File: src/rtl/fighter_pkg.sv
// rtl/fighter_pkg.sv - shared fighter definitions: attack phase codes and hitbox size
//   phase_e      : 2-bit attack phase code driven to the renderer
//   HITBOX_WIDTH : width of the attack hitbox in pixels
//   HITBOX_HEIGHT: height of the attack hitbox in pixels
package fighter_pkg;

    typedef enum logic [1:0] {
        PH_IDLE     = 2'b00,
        PH_STARTUP  = 2'b01,
        PH_ACTIVE   = 2'b10,
        PH_RECOVERY = 2'b11
    } phase_e;

    localparam int HITBOX_WIDTH  = 32;
    localparam int HITBOX_HEIGHT = 8;

endpackage

File: src/rtl/box_overlap.sv
// rtl/box_overlap.sv - combinational inclusive axis-aligned box overlap test
//   en                                  : in  gate; low forces no overlap (empty box)
//   a_left/a_right/a_top/a_bottom       : in  inclusive edges of box A
//   b_left/b_right/b_top/b_bottom       : in  inclusive edges of box B
//   hit                                 : out boxes share at least one pixel
module box_overlap #(
    parameter int W = 11
) (
    input  logic         en,
    input  logic [W-1:0] a_left,
    input  logic [W-1:0] a_right,
    input  logic [W-1:0] a_top,
    input  logic [W-1:0] a_bottom,
    input  logic [W-1:0] b_left,
    input  logic [W-1:0] b_right,
    input  logic [W-1:0] b_top,
    input  logic [W-1:0] b_bottom,
    output logic         hit
);

    assign hit = en
               && (a_left <= b_right) && (b_left <= a_right)
               && (a_top <= b_bottom) && (b_top <= a_bottom);

endmodule

File: src/rtl/attack_phase_controller.sv
// rtl/attack_phase_controller.sv - frame-counted attack sequencer with single-hit detection
//   clk, rst_n                     : in  clock, async active-low reset
//   frame_tick                     : in  one-cycle pulse per video frame
//   attack_btn                     : in  raw asynchronous attack button
//   char_x/y_pos, char_width/height: in  own character box (10 bit)
//   opp_x/y_pos, opp_width/height  : in  opponent hurtbox (10 bit)
//   attack_phase_out               : out 00 idle, 01 startup, 10 active, 11 recovery
//   attack_busy_out                : out phase is not idle
//   hit_pulse_out                  : out one-cycle pulse on the single hit of an attack
module attack_phase_controller
    import fighter_pkg::*;
#(
    parameter int STARTUP_FRAMES  = 5,
    parameter int ACTIVE_FRAMES   = 2,
    parameter int RECOVERY_FRAMES = 16,
    parameter int FCNT_W          = 5
) (
    input  logic       clk,
    input  logic       rst_n,
    input  logic       frame_tick,
    input  logic       attack_btn,
    input  logic [9:0] char_x_pos,
    input  logic [9:0] char_y_pos,
    input  logic [9:0] char_width,
    input  logic [9:0] char_height,
    input  logic [9:0] opp_x_pos,
    input  logic [9:0] opp_y_pos,
    input  logic [9:0] opp_width,
    input  logic [9:0] opp_height,
    output logic [1:0] attack_phase_out,
    output logic       attack_busy_out,
    output logic       hit_pulse_out
);

    localparam logic [FCNT_W-1:0] ST_LOAD = FCNT_W'(STARTUP_FRAMES - 1);
    localparam logic [FCNT_W-1:0] AC_LOAD = FCNT_W'(ACTIVE_FRAMES - 1);
    localparam logic [FCNT_W-1:0] RC_LOAD = FCNT_W'(RECOVERY_FRAMES - 1);

    phase_e              state_q, state_d;
    logic [FCNT_W-1:0]   cnt_q, cnt_d;
    logic                pending_q, pending_d;
    logic                hit_done_q, hit_done_d;
    logic                hit_q, hit_d;
    logic                btn_s1_q, btn_s2_q, btn_s3_q;
    logic                press;
    logic                overlap;

    // Hitbox in 11 bits so a box hanging past x=1023 is not folded back to the left.
    logic [10:0] hb_left, hb_right, hb_mid, hb_top, hb_bottom;
    logic [10:0] op_right, op_bottom;

    assign hb_left   = {1'b0, char_x_pos} + {1'b0, char_width};
    assign hb_right  = hb_left + 11'(HITBOX_WIDTH - 1);
    assign hb_mid    = {1'b0, char_y_pos} + ({1'b0, char_height} >> 1);
    // Clamp at the top of the screen instead of wrapping to a huge row.
    assign hb_top    = (hb_mid < 11'(HITBOX_HEIGHT / 2)) ? 11'd0
                                                          : hb_mid - 11'(HITBOX_HEIGHT / 2);
    assign hb_bottom = hb_top + 11'(HITBOX_HEIGHT - 1);
    assign op_right  = {1'b0, opp_x_pos} + {1'b0, opp_width} - 11'd1;
    assign op_bottom = {1'b0, opp_y_pos} + {1'b0, opp_height} - 11'd1;

    box_overlap #(.W(11)) u_hit_test (
        .en       ((opp_width != 10'd0) && (opp_height != 10'd0)),
        .a_left   (hb_left),
        .a_right  (hb_right),
        .a_top    (hb_top),
        .a_bottom (hb_bottom),
        .b_left   ({1'b0, opp_x_pos}),
        .b_right  (op_right),
        .b_top    ({1'b0, opp_y_pos}),
        .b_bottom (op_bottom),
        .hit      (overlap)
    );

    assign press = btn_s2_q & ~btn_s3_q;

    always_comb begin
        state_d    = state_q;
        cnt_d      = cnt_q;
        pending_d  = pending_q;
        hit_done_d = hit_done_q;
        hit_d      = 1'b0;

        // Presses during an attack are dropped, never queued.
        if (press && state_q == PH_IDLE) begin
            pending_d = 1'b1;
        end

        if (frame_tick) begin
            case (state_q)
                PH_IDLE: begin
                    if (pending_q || press) begin
                        state_d    = PH_STARTUP;
                        cnt_d      = ST_LOAD;
                        pending_d  = 1'b0;
                        hit_done_d = 1'b0;
                    end
                end
                PH_STARTUP: begin
                    if (cnt_q == '0) begin
                        state_d = PH_ACTIVE;
                        cnt_d   = AC_LOAD;
                    end else begin
                        cnt_d = cnt_q - FCNT_W'(1);
                    end
                end
                PH_ACTIVE: begin
                    if (cnt_q == '0) begin
                        state_d = PH_RECOVERY;
                        cnt_d   = RC_LOAD;
                    end else begin
                        cnt_d = cnt_q - FCNT_W'(1);
                    end
                end
                PH_RECOVERY: begin
                    if (cnt_q == '0) begin
                        state_d = PH_IDLE;
                    end else begin
                        cnt_d = cnt_q - FCNT_W'(1);
                    end
                end
                default: begin
                    state_d = PH_IDLE;
                    cnt_d   = '0;
                end
            endcase
        end

        // Uses the current phase, so overlap on the last ACTIVE cycle still counts.
        if (state_q == PH_ACTIVE && overlap && !hit_done_q) begin
            hit_done_d = 1'b1;
            hit_d      = 1'b1;
        end
    end

    always_ff @(posedge clk or negedge rst_n) begin
        if (!rst_n) begin
            state_q    <= PH_IDLE;
            cnt_q      <= '0;
            pending_q  <= 1'b0;
            hit_done_q <= 1'b0;
            hit_q      <= 1'b0;
            // Synchroniser resets high so a button held through reset is not a press.
            btn_s1_q   <= 1'b1;
            btn_s2_q   <= 1'b1;
            btn_s3_q   <= 1'b1;
        end else begin
            state_q    <= state_d;
            cnt_q      <= cnt_d;
            pending_q  <= pending_d;
            hit_done_q <= hit_done_d;
            hit_q      <= hit_d;
            btn_s1_q   <= attack_btn;
            btn_s2_q   <= btn_s1_q;
            btn_s3_q   <= btn_s2_q;
        end
    end

    assign attack_phase_out = state_q;
    assign attack_busy_out  = (state_q != PH_IDLE);
    assign hit_pulse_out    = hit_q;

endmodule

File: config.mk
export PLATFORM = ihp-sg13g2
export DESIGN_NAME = attack_phase_controller
export DESIGN_NICKNAME = d
export VERILOG_FILES = /design/src/rtl/fighter_pkg.sv /design/src/rtl/box_overlap.sv /design/src/rtl/attack_phase_controller.sv
export SDC_FILE = /design/constraint.sdc
export NUM_CORES = 1
export LEC_CHECK = 0
export BUFFER_PORTS_ARGS = -buffer_cell sg13g2_buf_4
export CAP_MARGIN = 20
export CORE_UTILIZATION = 50
export CTS_CLUSTER_SIZE = 4
export DETAILED_ROUTE_END_ITERATION = 8
export HOLD_SLACK_MARGIN = 0.08
export MAX_ROUTING_LAYER = Metal4
export PLACE_DENSITY_LB_ADDON = 0.25
export SETUP_SLACK_MARGIN = 0.02
export SLEW_MARGIN = 20
export SYNTH_ARGS = -nofsm -noshare
export SYNTH_HDL_FRONTEND = slang
export SYNTH_SLANG_ARGS = --single-unit
export TNS_END_PERCENT = 20
File: constraint.sdc
create_clock -name clk -period 7.15 [get_ports clk]
set_input_delay 0.3575 -clock clk [delete_from_list [all_inputs] [get_ports clk]]
set_output_delay 0.3575 -clock clk [all_outputs]
set_load 0.02 [all_outputs]
; ---- Yosys cells after proc, flatten, opt, wreduce, memory -nomap -nowiden
; Index checks and enable logic that the tools add are counted.
[word_totals]
ff_bits = 13
word_cells = 74
[op_classes]
n_eq_ne = 8
n_reduce_logical = 21
bitwise_logic = 2
magnitude_cmp = 5
addsub = 10
muxes = 20
[op_table]
columns = op, count
row1 = 10-bit by 10-bit adder with 11-bit output, 3
row2 = 10-bit by 11-bit <= comparator with 1-bit output, 2
row3 = 11-bit <= comparator, 2
row4 = "11-bit by 1-bit subtractor with 11-bit output, second input constant", 2
row5 = 5-bit two-way mux, 4
row6 = 5-bit case mux with 4 select lines, 1
row7 = 10-bit nonzero test, 2
row8 = 10-bit by 9-bit adder with 11-bit output, 1
row9 = "11-bit by 3-bit adder with 11-bit output, second input constant", 1
row10 = "11-bit by 5-bit adder with 11-bit output, second input constant", 1
row11 = "11-bit by 3-bit less-than comparator with 1-bit output, second input constant", 1
row12 = 11-bit two-way mux, 1
row13 = "11-bit by 3-bit subtractor with 11-bit output, second input constant", 1
row14 = 1-bit two-way mux, 9
row15 = 1-bit logical AND, 8
row16 = 2-bit two-way mux, 4
row17 = "2-bit inequality test, second input constant", 4
row18 = 2-bit case mux with 4 select lines, 1
row19 = 2-bit nonzero test, 4
row20 = 3-bit AND reduction, 2
row21 = 5-bit logical NOT, 1
row22 = 5-bit AND reduction, 1
row23 = "5-bit by 1-bit subtractor with 5-bit output, second input constant", 1
row24 = "2-bit equality test, second input constant", 2
row25 = other kinds (7), 7

; ---- Depth between registers and ports, before layout
; Gate-level depths: netlist of run 1.
[logic_depth]
depth_word = 11
mapped_depth = 21

; ---- Hierarchy
; A second synthesis of run 1 with hierarchy kept.
[hier_totals]
cells_unflattened = 812
hier_area_um2 = 8699.4
[modules_own_cells]
columns = mod, n_inst, cells_each, area_per_inst_um2
row1 = attack_phase_controller, 1, 630, 6954.1
row2 = box_overlap, 1, 182, 1745.3

; ---- Worst setup path before layout of run 1
; Ideal clock, no wire load.
[synth_timing]
kind = input to register
start = input char_y_pos[1]
end = register hit_done_q
path_buffers = 7
cell_stages = 21
setup_time_ps = 128
path_slack_ps = 4582
arrival_time_ps = 2440
t_required_ps = 7022
path_cell_list = buf_4 > a22oi_1 > buf_2 > or3_1 > buf_4 > and2_1 > buf_2 > a21o_1 > buf_4 > mux2_1 > or3_1 > buf_1 > a21o_2 > buf_8 > mux2_1 > a221oi_1 > a22oi_1 > o21ai_1 > o21ai_1 > nand3_1 > o21ai_1
[synth_via]
elab_chain_cells = 10
[synth_lines]
columns = element, line_no
row1 = "start, declared", attack_phase_controller.sv:23  ; input logic [9:0] char_y_pos,
row2 = 10-bit by 9-bit adder with 11-bit output (*), attack_phase_controller.sv:54  ; assign hb_mid = {1'b0, char_y_pos} + ({1'b0, char_height} >> 1);
row3 = 11-bit by 3-bit subtractor with 11-bit output or 11-bit by 3-bit less-than comparator with 1-bit output (tied branches), "attack_phase_controller.sv:57, attack_phase_controller.sv:56"
row4 = 11-bit two-way mux (*), attack_phase_controller.sv:56  ; assign hb_top = (hb_mid < 11'(HITBOX_HEIGHT / 2)) ? 11'd0
row5 = 11-bit by 3-bit adder with 11-bit output or 11-bit <= comparator (tied branches), "attack_phase_controller.sv:58, box_overlap.sv:23"
row6 = 10-bit by 11-bit <= comparator with 1-bit output or 1-bit logical AND (tied branches), box_overlap.sv:23  ; && (a_top <= b_bottom) && (b_top <= a_bottom);
row7 = 1-bit logical AND (*), box_overlap.sv:23
row8 = 1-bit logical AND (*) (2 in a row), attack_phase_controller.sv:130  ; if (state_q == PH_ACTIVE && overlap && !hit_done_q) begin
row9 = 2-bit nonzero test (no source line), -
row10 = 3-bit AND reduction (no source line), -
row11 = "end signal, assigned", attack_phase_controller.sv:151  ; hit_done_q <= hit_done_d;
row12 = "end, declared", attack_phase_controller.sv:42  ; logic hit_done_q, hit_done_d;
; Mark *: on every way between the ends. The rest lies on a longest branch, timed or not.
; A chain may end at the register's enable or synchronous reset.

; ---- Worst setup path in the final report of run 1
[layout_timing]
start = input opp_width[2]
end = register hit_done_q
[layout_via]
elab_chain_cells = 11
[layout_lines]
columns = element, line_no
row1 = "start, declared", attack_phase_controller.sv:28  ; input logic [9:0] opp_width,
row2 = 10-bit by 10-bit adder with 11-bit output, attack_phase_controller.sv:59  ; assign op_right = {1'b0, opp_x_pos} + {1'b0, opp_width} - 11'd1;
row3 = 11-bit by 1-bit subtractor with 11-bit output, attack_phase_controller.sv:59
row4 = 11-bit <= comparator, box_overlap.sv:22  ; && (a_left <= b_right) && (b_left <= a_right)
row5 = 1-bit logical AND (*) (2 in a row), box_overlap.sv:22
row6 = 1-bit logical AND (*) (2 in a row), box_overlap.sv:23
row7 = 1-bit logical AND (*) (2 in a row), attack_phase_controller.sv:130
row8 = 2-bit nonzero test (no source line), -
row9 = 3-bit AND reduction (no source line), -
; Marks and branches as above.

==> metrics.md, run 1 <==
| Metric | Value |
|---|---|
| Clk Latency, worst-skew pair | `0.13 ns` |
| Simple-Gate Fraction of Synth Area | `about two fifths` |
| Main combinational cell family by area after synthesis | `simple AND/OR/NAND/NOR gates` |
| Die height | `roughly 180 um` |
| Mux share of post-synthesis cell area | `about 1.4%` |
| Vias per std cell | `between 6 and 7` |
| Most frequent cells in the layout | `nor2_1, o21ai_1, a21oi_1` |
| Row count | `38` |
| Final setup margin | `around 4.2 ns` |
| Startpoint types | `input pin` |
| First-pass GRT wire length | `36.6 mm` |
| Drt pass-1 iters | `5` |
| Yosys top cell by area | `xnor2_1` |
| Main flop type after synthesis | `dfrbpq_1` |
| Maximum VDD drop | `between 0.003 and 0.004 V` |
| Relative slew slack | `84.2%` |
| CP Data Required Time | `7.16 ns` |
| Post-synthesis xor/xnor area fraction | `around 11%` |
| Critical Path AT | `2.96 ns` |
| Mapped Cells | `around 1,000` |
| # diodes | `0` |
| Final Cycle Share | `41.3%` |
| IO Pins | `88` |
| Mapped cell area | `about 11,000 um^2` |
| Worst Skew | `0.000692 ns` |
| Die area | `between 30,000 and 40,000 um^2` |
| Leakage | `649 nW` |
| Crit. End Element | `register` |
| Total Power | `595 uW` |
| Post-Route WL | `21.7 mm` |
| Area delta synth->final | `4.70%` |
| GRT Util Overall | `a little under an eighth` |
| Reg2Reg Setup Slack | `roughly 5.5 ns` |
| Setup TNS | `0 ns` |
| Core area | `20,900 um^2` |
| Initial antenna violation count | `0` |
| CTS buffer count | `3` |
| # DRC | `0` |
| Clk buf depth | `2` |
| Wire per inst | `21.3 um` |
| Post-CTS Setup Inserts | `0` |
| Crit path kind | `in -> reg` |
| Seq pwr share | `a little under a quarter` |
| Pin count of the biggest net entering global routing | `9` |
| Cell area after layout | `roughly 11,000 um^2` |
| Post-route ant nets | `0` |
| Int Power | `332 uW` |
| Hold Crit Class | `reg -> reg` |
| Vias | `around 6,800` |
| Pre-CTS setup slack | `4.08 ns` |
| Max Cap Viol | `0` |
| Initial Util | `about half` |
| RSZ-0062 raised after global routing | `false` |
| Reg2reg start | `attack_phase_out[1]$_DFFE_PN0P_` |
| Hold Crit Depth | `0` |
| Number of distinct library cells after synthesis | `34` |
| Compound-Gate Fraction of Synth Area | `29.2%` |
| Clock power share | `~8.2%` |
| CTS resizes | `0` |
| CTS tree | `built` |
| Largest cells by area after synthesis | `xnor2_1, o21ai_1, a21oi_1, nor2_1, a221oi_1` |
| Pins over their slew limit | `0` |
| Register bit total from synthesis | `13` |
| Fmax | `roughly 0.34 GHz` |
| Power Density | `between 50 and 60 nW/um^2` |
| Net switching power | `~260 uW` |
| Die width | `roughly 180 um` |
| Fin Hold WS | `0.194 ns` |
| Fin. Hold Viols | `0` |
| Mean Syn Cell Area | `roughly 10 um^2` |
| Time the worst path needs with I/O delays and setup | `a little under 3 ns` |
| Yosys warning count | `1` |
| Top-area cell type share of the netlist area | `~8.1%` |
| CTS Hold Bufs | `0` |
| HPWL after detailed placement | `18.2 mm` |
| Gp weighted congestion | `about 0.60` |
| Nets | `about 1,100` |
| Reg-to-reg endpoint | `hit_done_q$_DFFE_PN0P_` |
| Worst-Margin Slew | `0.396 ns` |
| Max-fanout violation count | `0` |
| Sw Share | `roughly 44%` |
| I/O Buffers | `86` |
| Tap cells | `0` |
| CP startpoint | `opp_width[2]` |
| FF-to-FF path depth | `9` |
| Post-synthesis sequential area ratio | `under 10%` |
| Placed Area | `approximately 11,000 um^2` |
| Worst Path Max Fanout | `8` |
| Combinational Power Share | `slightly below 70%` |
| Setup violators final | `0` |
| Share of layout cells above drive strength 1 | `a little under a tenth` |
| CP endpoint | `hit_done_q$_DFFE_PN0P_` |
| H-tree levels | `1` |
| Vias in the first global route | `6,457` |
| Commonest non-fill, non-tap cell in the layout | `nor2_1` |
| Initial DRC Count | `approximately 520` |
| Status | `complete, no violations` |
| Clk root buf | `buf_8` |
| Syn Nets | `between 1,000 and 1,500` |
| Clock sinks | `13` |
| Filler cell count | `1,313` |
| Grt total ovfl | `0` |
| Clk slew on worst S/H paths | `0.03 ns` |
## area by class of cell
type	instances	area (um^2)	share of cell area [%]
inverters	32	174	1.57
clock buffers	3	70.8	0.636
repair buffers	123	1520	13.6
flip-flops and latches	13	637	5.73
clock inverters	1	5.44	0.0489
multi-input cells	850	8720	78.4
## how the worst min path moves through the flow
stage | startpoint | to | slack, ns
6_report | btn_s1_q$_DFF_PN1_ | btn_s2_q$_DFF_PN1_ | 0.19
5_1_grt | btn_s1_q$_DFF_PN1_ | btn_s2_q$_DFF_PN1_ | 0.20
4_1_cts | btn_s1_q$_DFF_PN1_ | btn_s2_q$_DFF_PN1_ | 0.19
3_5_place_dp | btn_s1_q$_DFF_PN1_ | btn_s2_q$_DFF_PN1_ | 0.19
3_3_place_gp | btn_s1_q$_DFF_PN1_ | btn_s2_q$_DFF_PN1_ | 0.19
2_1_floorplan | btn_s1_q$_DFF_PN1_ | btn_s2_q$_DFF_PN1_ | 0.18
## power groups by stage
stage	Sequential, mW	Clock, mW	Combinational (mW)
final	0.137	0.0485	0.409
after global routing	0.140	0.0528	0.459
after CTS	0.137	0.0496	0.407
after detailed placement	0.138	0	0.405
after global placement	0.138	0	0.400
after floorplan	0.137	0	0.324
## cell families after synthesis
family          after synthesis
mux                           8
compound gates              293
flops                        13
buf+inv                     153
xor+xnor                     80
simple gates                469
## cells in the mapped netlist (28+ instances only)
library cell / n
nor4_1: 28
nand2_1: 82
nand3_1: 46
a221oi_1: 47
nor2_1: 95
or2_1: 32
o21ai_1: 92
xnor2_1: 59
a21oi_1: 88
a21o_1: 37
inv_1: 32
a22oi_1: 28
and2_1: 32
buf_1: 84
## per-layer routing
layer	wire, um	GRT usage, %	vias up	share of wire [%]
Metal5	0	-	-	0
Metal4	669	0.0820	0	3.1
Metal3	8350	11.8	149	38
Metal2	12700	24.2	3020	58
Metal1	-	-	3621	-
## registers in the layout (all words and copies together), names as in the netlist
register	cells
attack_phase_out	2
btn_s1_q	1
btn_s2_q	1
btn_s3_q	1
cnt_q	5
hit_done_q	1
hit_pulse_out	1
pending_q	1
## critical path, cell delays in order
cell,delay [ns]
buf_4,0.07
buf_1,0.13
xnor2_1,0.18
a21o_1,0.23
a21o_1,0.20
a221oi_1,0.11
or4_1,0.29
nor2_2,0.13
buf_1,0.18
nor4_1,0.08
or4_1,0.22
nor4_1,0.25
a21oi_1,0.08
or4_1,0.22
and4_1,0.09
o21ai_1,0.06
o21ai_1,0.07
## through the flow
step                      util (%)  cells
after CTS                     53.2   1022
after global placement        52.9   1018
final                         53.2   1022
after detailed placement      52.9   1018
after floorplan                  -   1016
after global routing          53.2   1022
(Power assumes the default switching activity.)
==> run 2: changes to the inputs <==
==> constraint.sdc (replaced) <==
create_clock -name clk -period 2.9 [get_ports clk]
set_input_delay 0.145 -clock clk [delete_from_list [all_inputs] [get_ports clk]]
set_output_delay 0.145 -clock clk [all_outputs]
set_load 0.02 [all_outputs]
==> metrics.md, run 2 (synthesis gave the netlist of run 1 again) <==
| Metric | Value |
|---|---|
| Clk buf depth | `2 (unchanged)` |
| Fin. Hold Viols | `0 (unchanged)` |
| Core area | `20,900 um^2 (unchanged)` |
| Drt pass-1 iters | `4 (-1)` |
| CTS resizes | `0 (unchanged)` |
| Initial Util | `50.9% (unchanged)` |
| HPWL after detailed placement | `18.5 mm (+1.7%)` |
| Placed Area | `11,100 um^2 (+0.28%)` |
| Clk slew on worst S/H paths | `0.03 ns (about the same)` |
| Clk root buf | `buf_8` |
| Tap cells | `0 (unchanged)` |
| Setup violators final | `0 (unchanged)` |
| Relative slew slack | `84.0% (-0.22 points)` |
| Post-Layout Cell Count | `1,026 (+0.39%)` |
| # DRC | `0 (unchanged)` |
| Crit. End Element | `register` |
| Routed wl Metal4 | `1.06 mm (+59%)` |
| Area delta synth->final | `4.99%` |
| Routed Metal3 length | `8.42 mm (+0.92%)` |
| Status | `complete, no violations` |
| FF-to-FF path depth | `9 (unchanged)` |
| Max reg flops | `5 (unchanged)` |
| Max-fanout violation count | `0 (unchanged)` |
| Wire per inst | `21.8 um (+2.5%)` |
| Startpoint types | `input pin` |
| Reg2reg start | `attack_phase_out[1]$_DFFE_PN0P_` |
| Pre-CTS setup slack | `0.213 ns (-3.87 ns)` |
| Reg2Reg Setup Slack | `1.27 ns (-4.23 ns)` |
| Pins over their slew limit | `0 (unchanged)` |
| Post-route ant nets | `0 (unchanged)` |
| Worst-Margin Slew | `0.402 ns (+0.00548 ns)` |
| Fmax | `around 0.39 GHz` |
| Gp weighted congestion | `0.596 (-0.47%)` |
| Die height | `181 um (unchanged)` |
| Vias in the first global route | `6,568 (+1.7%)` |
| Share of layout cells above drive strength 1 | `9.55% (+0.060 points)` |
| Die area | `32,700 um^2 (unchanged)` |
| Leakage | `645 nW (-0.59%)` |
| Placed Cells | `1,022 (+0.39%)` |
| Initial antenna violation count | `0 (unchanged)` |
| Time the worst path needs with I/O delays and setup | `between 2 and 3 ns` |
| GRT Util Overall | `12.4% (+0.40 points)` |
| Power Density | `132 nW/um^2 (+150%)` |
| H-tree levels | `1 (unchanged)` |
| Wl on Metal2 | `12.9 mm (+1.2%)` |
| Row count | `38 (unchanged)` |
| Critical Path AT | `2.58 ns (-0.38 ns)` |
| Final setup margin | `0.321 ns (-3.88 ns)` |
| Post-CTS Setup Inserts | `0 (unchanged)` |
| CP startpoint | `char_y_pos[1]` |
| RSZ-0062 raised after global routing | `false` |
| CTS tree | `built` |
| Grt total ovfl | `0 (unchanged)` |
| First-pass GRT wire length | `37.3 mm (+1.9%)` |
| Initial DRC Count | `454 (-13%)` |
| Clock sinks | `13 (unchanged)` |
| Pin count of the biggest net entering global routing | `9 (unchanged)` |
| Max Cap Viol | `0 (unchanged)` |
| Setup TNS | `0 ns (unchanged)` |
| Reg-to-reg endpoint | `hit_done_q$_DFFE_PN0P_` |
| I/O Buffers | `86 (unchanged)` |
| # diodes | `0 (unchanged)` |
| Hold Crit Depth | `2 (+2)` |
| Total Power | `1.48 mW (+150%)` |
| Post-Route WL | `22.3 mm (+2.9%)` |
| Worst hold path endpoint | `btn_s1_q$_DFF_PN1_` |
| Crit path kind | `in -> reg` |
| Commonest non-fill, non-tap cell in the layout | `nor2_1` |
| Utilization after layout | `53.4% (+0.15 points)` |
| CTS buffer count | `3 (unchanged)` |
| Worst Skew | `0.00101 ns (+0.000321 ns)` |
| Clk Latency, worst-skew pair | `0.13 ns (about the same)` |
| CTS Hold Bufs | `0 (unchanged)` |
| Hold wc startpoint | `attack_btn` |
| Filler cell count | `1,334 (+1.6%)` |
| Die width | `181 um (unchanged)` |
| Final Cycle Share | `88.9%` |
| Fin Hold WS | `0.133 ns (-0.0616 ns)` |
| Vias per std cell | `6.68 (+0.49%)` |
| Vias | `6,850 (+0.88%)` |
| Nets | `1,111 (+0.36%)` |
| Cell area after layout | `11,200 um^2 (+0.28%)` |
| Maximum VDD drop | `0.00305 V (-2.4%)` |
| CP Data Required Time | `2.90 ns (-4.26 ns)` |
| Most frequent cells in the layout | `nor2_1, o21ai_1, a21oi_1` |
| Worst Path Max Fanout | `8 (unchanged)` |
| IO Pins | `88 (unchanged)` |
| Hold Crit Class | `in -> reg` |
| Register name with the most flops | `cnt_q` |
-- run 2: cell types whose count changed in the layout (fill, tap and decap cells not counted) --
| cell | delta |
|---|---|
| buf_1 | +3 |
| buf_2 | +1 |
-- run 2: worst max path at each step --
stage	endpoint	slack [ns]	cells after the start
after floorplan	hit_done_q$_DFFE_PN0P_	0.54	21
after global placement	hit_done_q$_DFFE_PN0P_	0.23	16
after detailed placement	hit_done_q$_DFFE_PN0P_	0.21	16
after CTS	hit_done_q$_DFFE_PN0P_	0.34	16
after global routing	hit_done_q$_DFFE_PN0P_	0.05	16
final	hit_done_q$_DFFE_PN0P_	0.32	16
-- run 2: worst max-delay path, cell delays in order --
cell      delay (ns)
buf_4           0.07
a22oi_1         0.19
o21ai_1         0.22
buf_2           0.15
a22oi_1         0.19
a221oi_1        0.14
a22oi_1         0.30
nand2_1         0.13
a21o_2          0.19
mux2_1          0.14
a221oi_1        0.08
a22oi_1         0.18
o21ai_1         0.11
o21ai_1         0.10
nand3_1         0.12
o21ai_1         0.10
-- run 2: final cells by class --
type	instances	area [um^2]	share of cell area [%]
Inverter	32	174	1.56
Multi-Input combinational cell	850	8720	78.2
Sequential cell	13	637	5.71
Clock inverter	1	5.44	0.0488
Timing Repair Buffer	127	1550	13.9
Clock buffer	3	70.8	0.634
-- run 2: per-layer routing --
layer | global-route usage, % | part of all wire (%) | vias to the layer above
Metal5 | - | 0 | -
Metal1 | - | - | 3631
Metal2 | 25.2 | 58 | 3018
Metal3 | 11.8 | 38 | 201
Metal4 | 0.369 | 4.8 | 0
-- run 2: report_power, final --
group	internal, mW	total, mW	switching (mW)
logic	0.431	1.02	0.585
clock network	0.0774	0.122	0.0441
registers	0.313	0.338	0.0247
==> run 3: changes to the inputs <==
--- a/config.mk
+++ b/config.mk
@@ -7,6 +7,7 @@
 export LEC_CHECK = 0
 export BUFFER_PORTS_ARGS = -buffer_cell sg13g2_buf_4
 export CAP_MARGIN = 20
+export CORE_ASPECT_RATIO = 1.25
 export CORE_UTILIZATION = 50
 export CTS_CLUSTER_SIZE = 4
 export DETAILED_ROUTE_END_ITERATION = 8
==> constraint.sdc (replaced) <==
create_clock -name clk -period 3 [get_ports clk]
set_input_delay 0.15 -clock clk [delete_from_list [all_inputs] [get_ports clk]]
set_output_delay 0.15 -clock clk [all_outputs]
set_load 0.02 [all_outputs]
==> metrics.md, run 3 (synthesis gave the netlist of run 1 again) <==
| Metric | Value |
|---|---|
| Wire per inst | `21.7 um (-0.16%)` |
| Clk slew on worst S/H paths | `0.03 ns (about the same)` |
| Worst Skew | `0.000164 ns (-0.000849 ns)` |
| Die height | `198 um (+9.5%)` |
| CP Data Required Time | `3.00 ns (+0.10 ns)` |
| Post-CTS Setup Inserts | `0 (unchanged)` |
| Drt pass-1 iters | `5 (+1)` |
| Max-fanout violation count | `0 (unchanged)` |
| I/O Buffers | `86 (unchanged)` |
| Most frequent cells in the layout | `nor2_1, o21ai_1, a21oi_1` |
| HPWL after detailed placement | `18.7 mm (+0.88%)` |
| Share of layout cells above drive strength 1 | `9.45% (-0.097 points)` |
| Startpoint types | `input pin` |
| Post-Route WL | `22.3 mm (-0.16%)` |
| Final Cycle Share | `approximately nine tenths` |
| IO Pins | `88 (unchanged)` |
| Crit path kind | `in -> reg` |
| Post-route ant nets | `0 (unchanged)` |
| RSZ-0062 raised after global routing | `false` |
| CTS resizes | `0 (unchanged)` |
| Tap cells | `0 (unchanged)` |
| H-tree levels | `1 (unchanged)` |
| Clock sinks | `13 (unchanged)` |
| Area delta synth->final | `4.97% (about the same)` |
| Hold Crit Class | `in -> reg` |
| Initial antenna violation count | `0 (unchanged)` |
| Power Density | `127 nW/um^2 (-3.7%)` |
| Clk root buf | `buf_8` |
| Max Cap Viol | `0 (unchanged)` |
| GRT Util Overall | `12.4% (+0.037 points)` |
| CTS buffer count | `3 (unchanged)` |
| Relative slew slack | `83.8% (-0.15 points)` |
| Register name with the most flops | `cnt_q` |
| Clk buf depth | `2 (unchanged)` |
| Vias per std cell | `6.79 (+1.7%)` |
| First-pass GRT wire length | `37.0 mm (-0.70%)` |
| Die width | `165 um (-8.5%)` |
| Row count | `42 (+11%)` |
| Reg2Reg Setup Slack | `1.40 ns (+0.13 ns)` |
| Status | `complete, no violations` |
| CP peak stage delay | `0.32 ns (+0.02 ns)` |
| Total Power | `1.42 mW (-3.7%)` |
| Grt total ovfl | `0 (unchanged)` |
| Vias | `6,965 (+1.7%)` |
| Pin count of the biggest net entering global routing | `9 (unchanged)` |
| Time the worst path needs with I/O delays and setup | `between 2 and 3 ns` |
| Leakage | `627 nW (-2.7%)` |
| Pins over their slew limit | `0 (unchanged)` |
| Fin. Hold Viols | `0 (unchanged)` |
| CTS tree | `built` |
| CP max-delay cell | `a22oi_1` |
| Initial Util | `51.4% (+0.59 points)` |
| Max reg flops | `5 (unchanged)` |
| CTS Hold Bufs | `0 (unchanged)` |
| # DRC | `0 (unchanged)` |
| Critical Path AT | `2.66 ns (+0.08 ns)` |
| Setup violators final | `0 (unchanged)` |
| Gp weighted congestion | `0.616 (+3.3%)` |
| Nets | `1,111 (unchanged)` |
| Commonest non-fill, non-tap cell in the layout | `nor2_1` |
| Worst Path Max Fanout | `8 (unchanged)` |
| Worst-path cell chain | `buf_4, a22oi_1, o21ai_1, buf_1, a22oi_1, a221oi_1, a22oi_1, nand2_1, a21o_2, mux2_1, a221oi_1, a22oi_1, o21ai_1, o21ai_1, nand3_1, o21ai_1` |
| Fmax | `~0.38 GHz` |
| Setup TNS | `0 ns (unchanged)` |
| Vias in the first global route | `6,410 (-2.4%)` |
| Clk Latency, worst-skew pair | `0.13 ns (about the same)` |
| # diodes | `0 (unchanged)` |
| Crit. End Element | `register` |
| Worst-Margin Slew | `0.406 ns (+0.00378 ns)` |
| Die area | `32,700 um^2 (+0.20%)` |
| Core area | `20,700 um^2 (-1.1%)` |
| Initial DRC Count | `490 (+7.9%)` |
| Maximum VDD drop | `0.00363 V (+19%)` |
-- run 3: per-layer routing --
metal	wire length (um)	track usage, %	up-vias
Metal1	-	-	3635
Metal2	13000	25.7	3091
Metal3	8140	11.4	239
Metal4	1220	0.340	0
Metal5	0	-	-
-- run 3: worst max-delay path, delay by kind of cell --
family	cells	cell delay [ns]
AO/OA/AOI/OAI	11	1.86
AND/OR/NAND/NOR	2	0.26
buffers and inverters	2	0.24
multiplexers	1	0.15
-- run 3: through the flow --
| stage | setup slack [ns] | std cells | instance area (um^2) | utilization (%) | hold WS [ns] |
|---|---|---|---|---|---|
| floorplan | 0.640 | 1016 | 10600 | - | 0.184 |
| global placement | 0.297 | 1022 | 11100 | 53.6 | 0.189 |
| detailed placement | 0.251 | 1022 | 11100 | 53.6 | 0.187 |
| CTS | 0.379 | 1026 | 11200 | 54.0 | 0.142 |
| global route | 0.0737 | 1026 | 11200 | 54.0 | 0.148 |
| finish | 0.337 | 1026 | 11200 | 54.0 | 0.143 |
-- run 3: worst paths after layout --
path	startpoint	endpoint	depth (start not counted)
worst max-delay path	char_y_pos[1]	hit_done_q$_DFFE_PN0P_	16
worst min-delay path	attack_btn	btn_s1_q$_DFF_PN1_	2
worst max register to register	attack_phase_out[1]$_DFFE_PN0P_	hit_done_q$_DFFE_PN0P_	9
worst min register to register	btn_s1_q$_DFF_PN1_	btn_s2_q$_DFF_PN1_	0
max in group asynchronous	rst_n	hit_pulse_out$_DFF_PN0_	2
min in group asynchronous	rst_n	attack_phase_out[1]$_DFFE_PN0P_	1
-- run 3: area by class of cell --
type | instances | area, um^2
fillers | 1333 | 9500
multi-input cells | 850 | 8720
repair buffers | 127 | 1550
flip-flops and latches | 13 | 637
inverters | 32 | 174
clock buffers | 3 | 70.8
clock inverters | 1 | 5.44
-- run 3: power breakdown --
group          internal, mW  switching [mW]
logic                 0.416           0.560
clock network        0.0748          0.0416
registers             0.303          0.0249
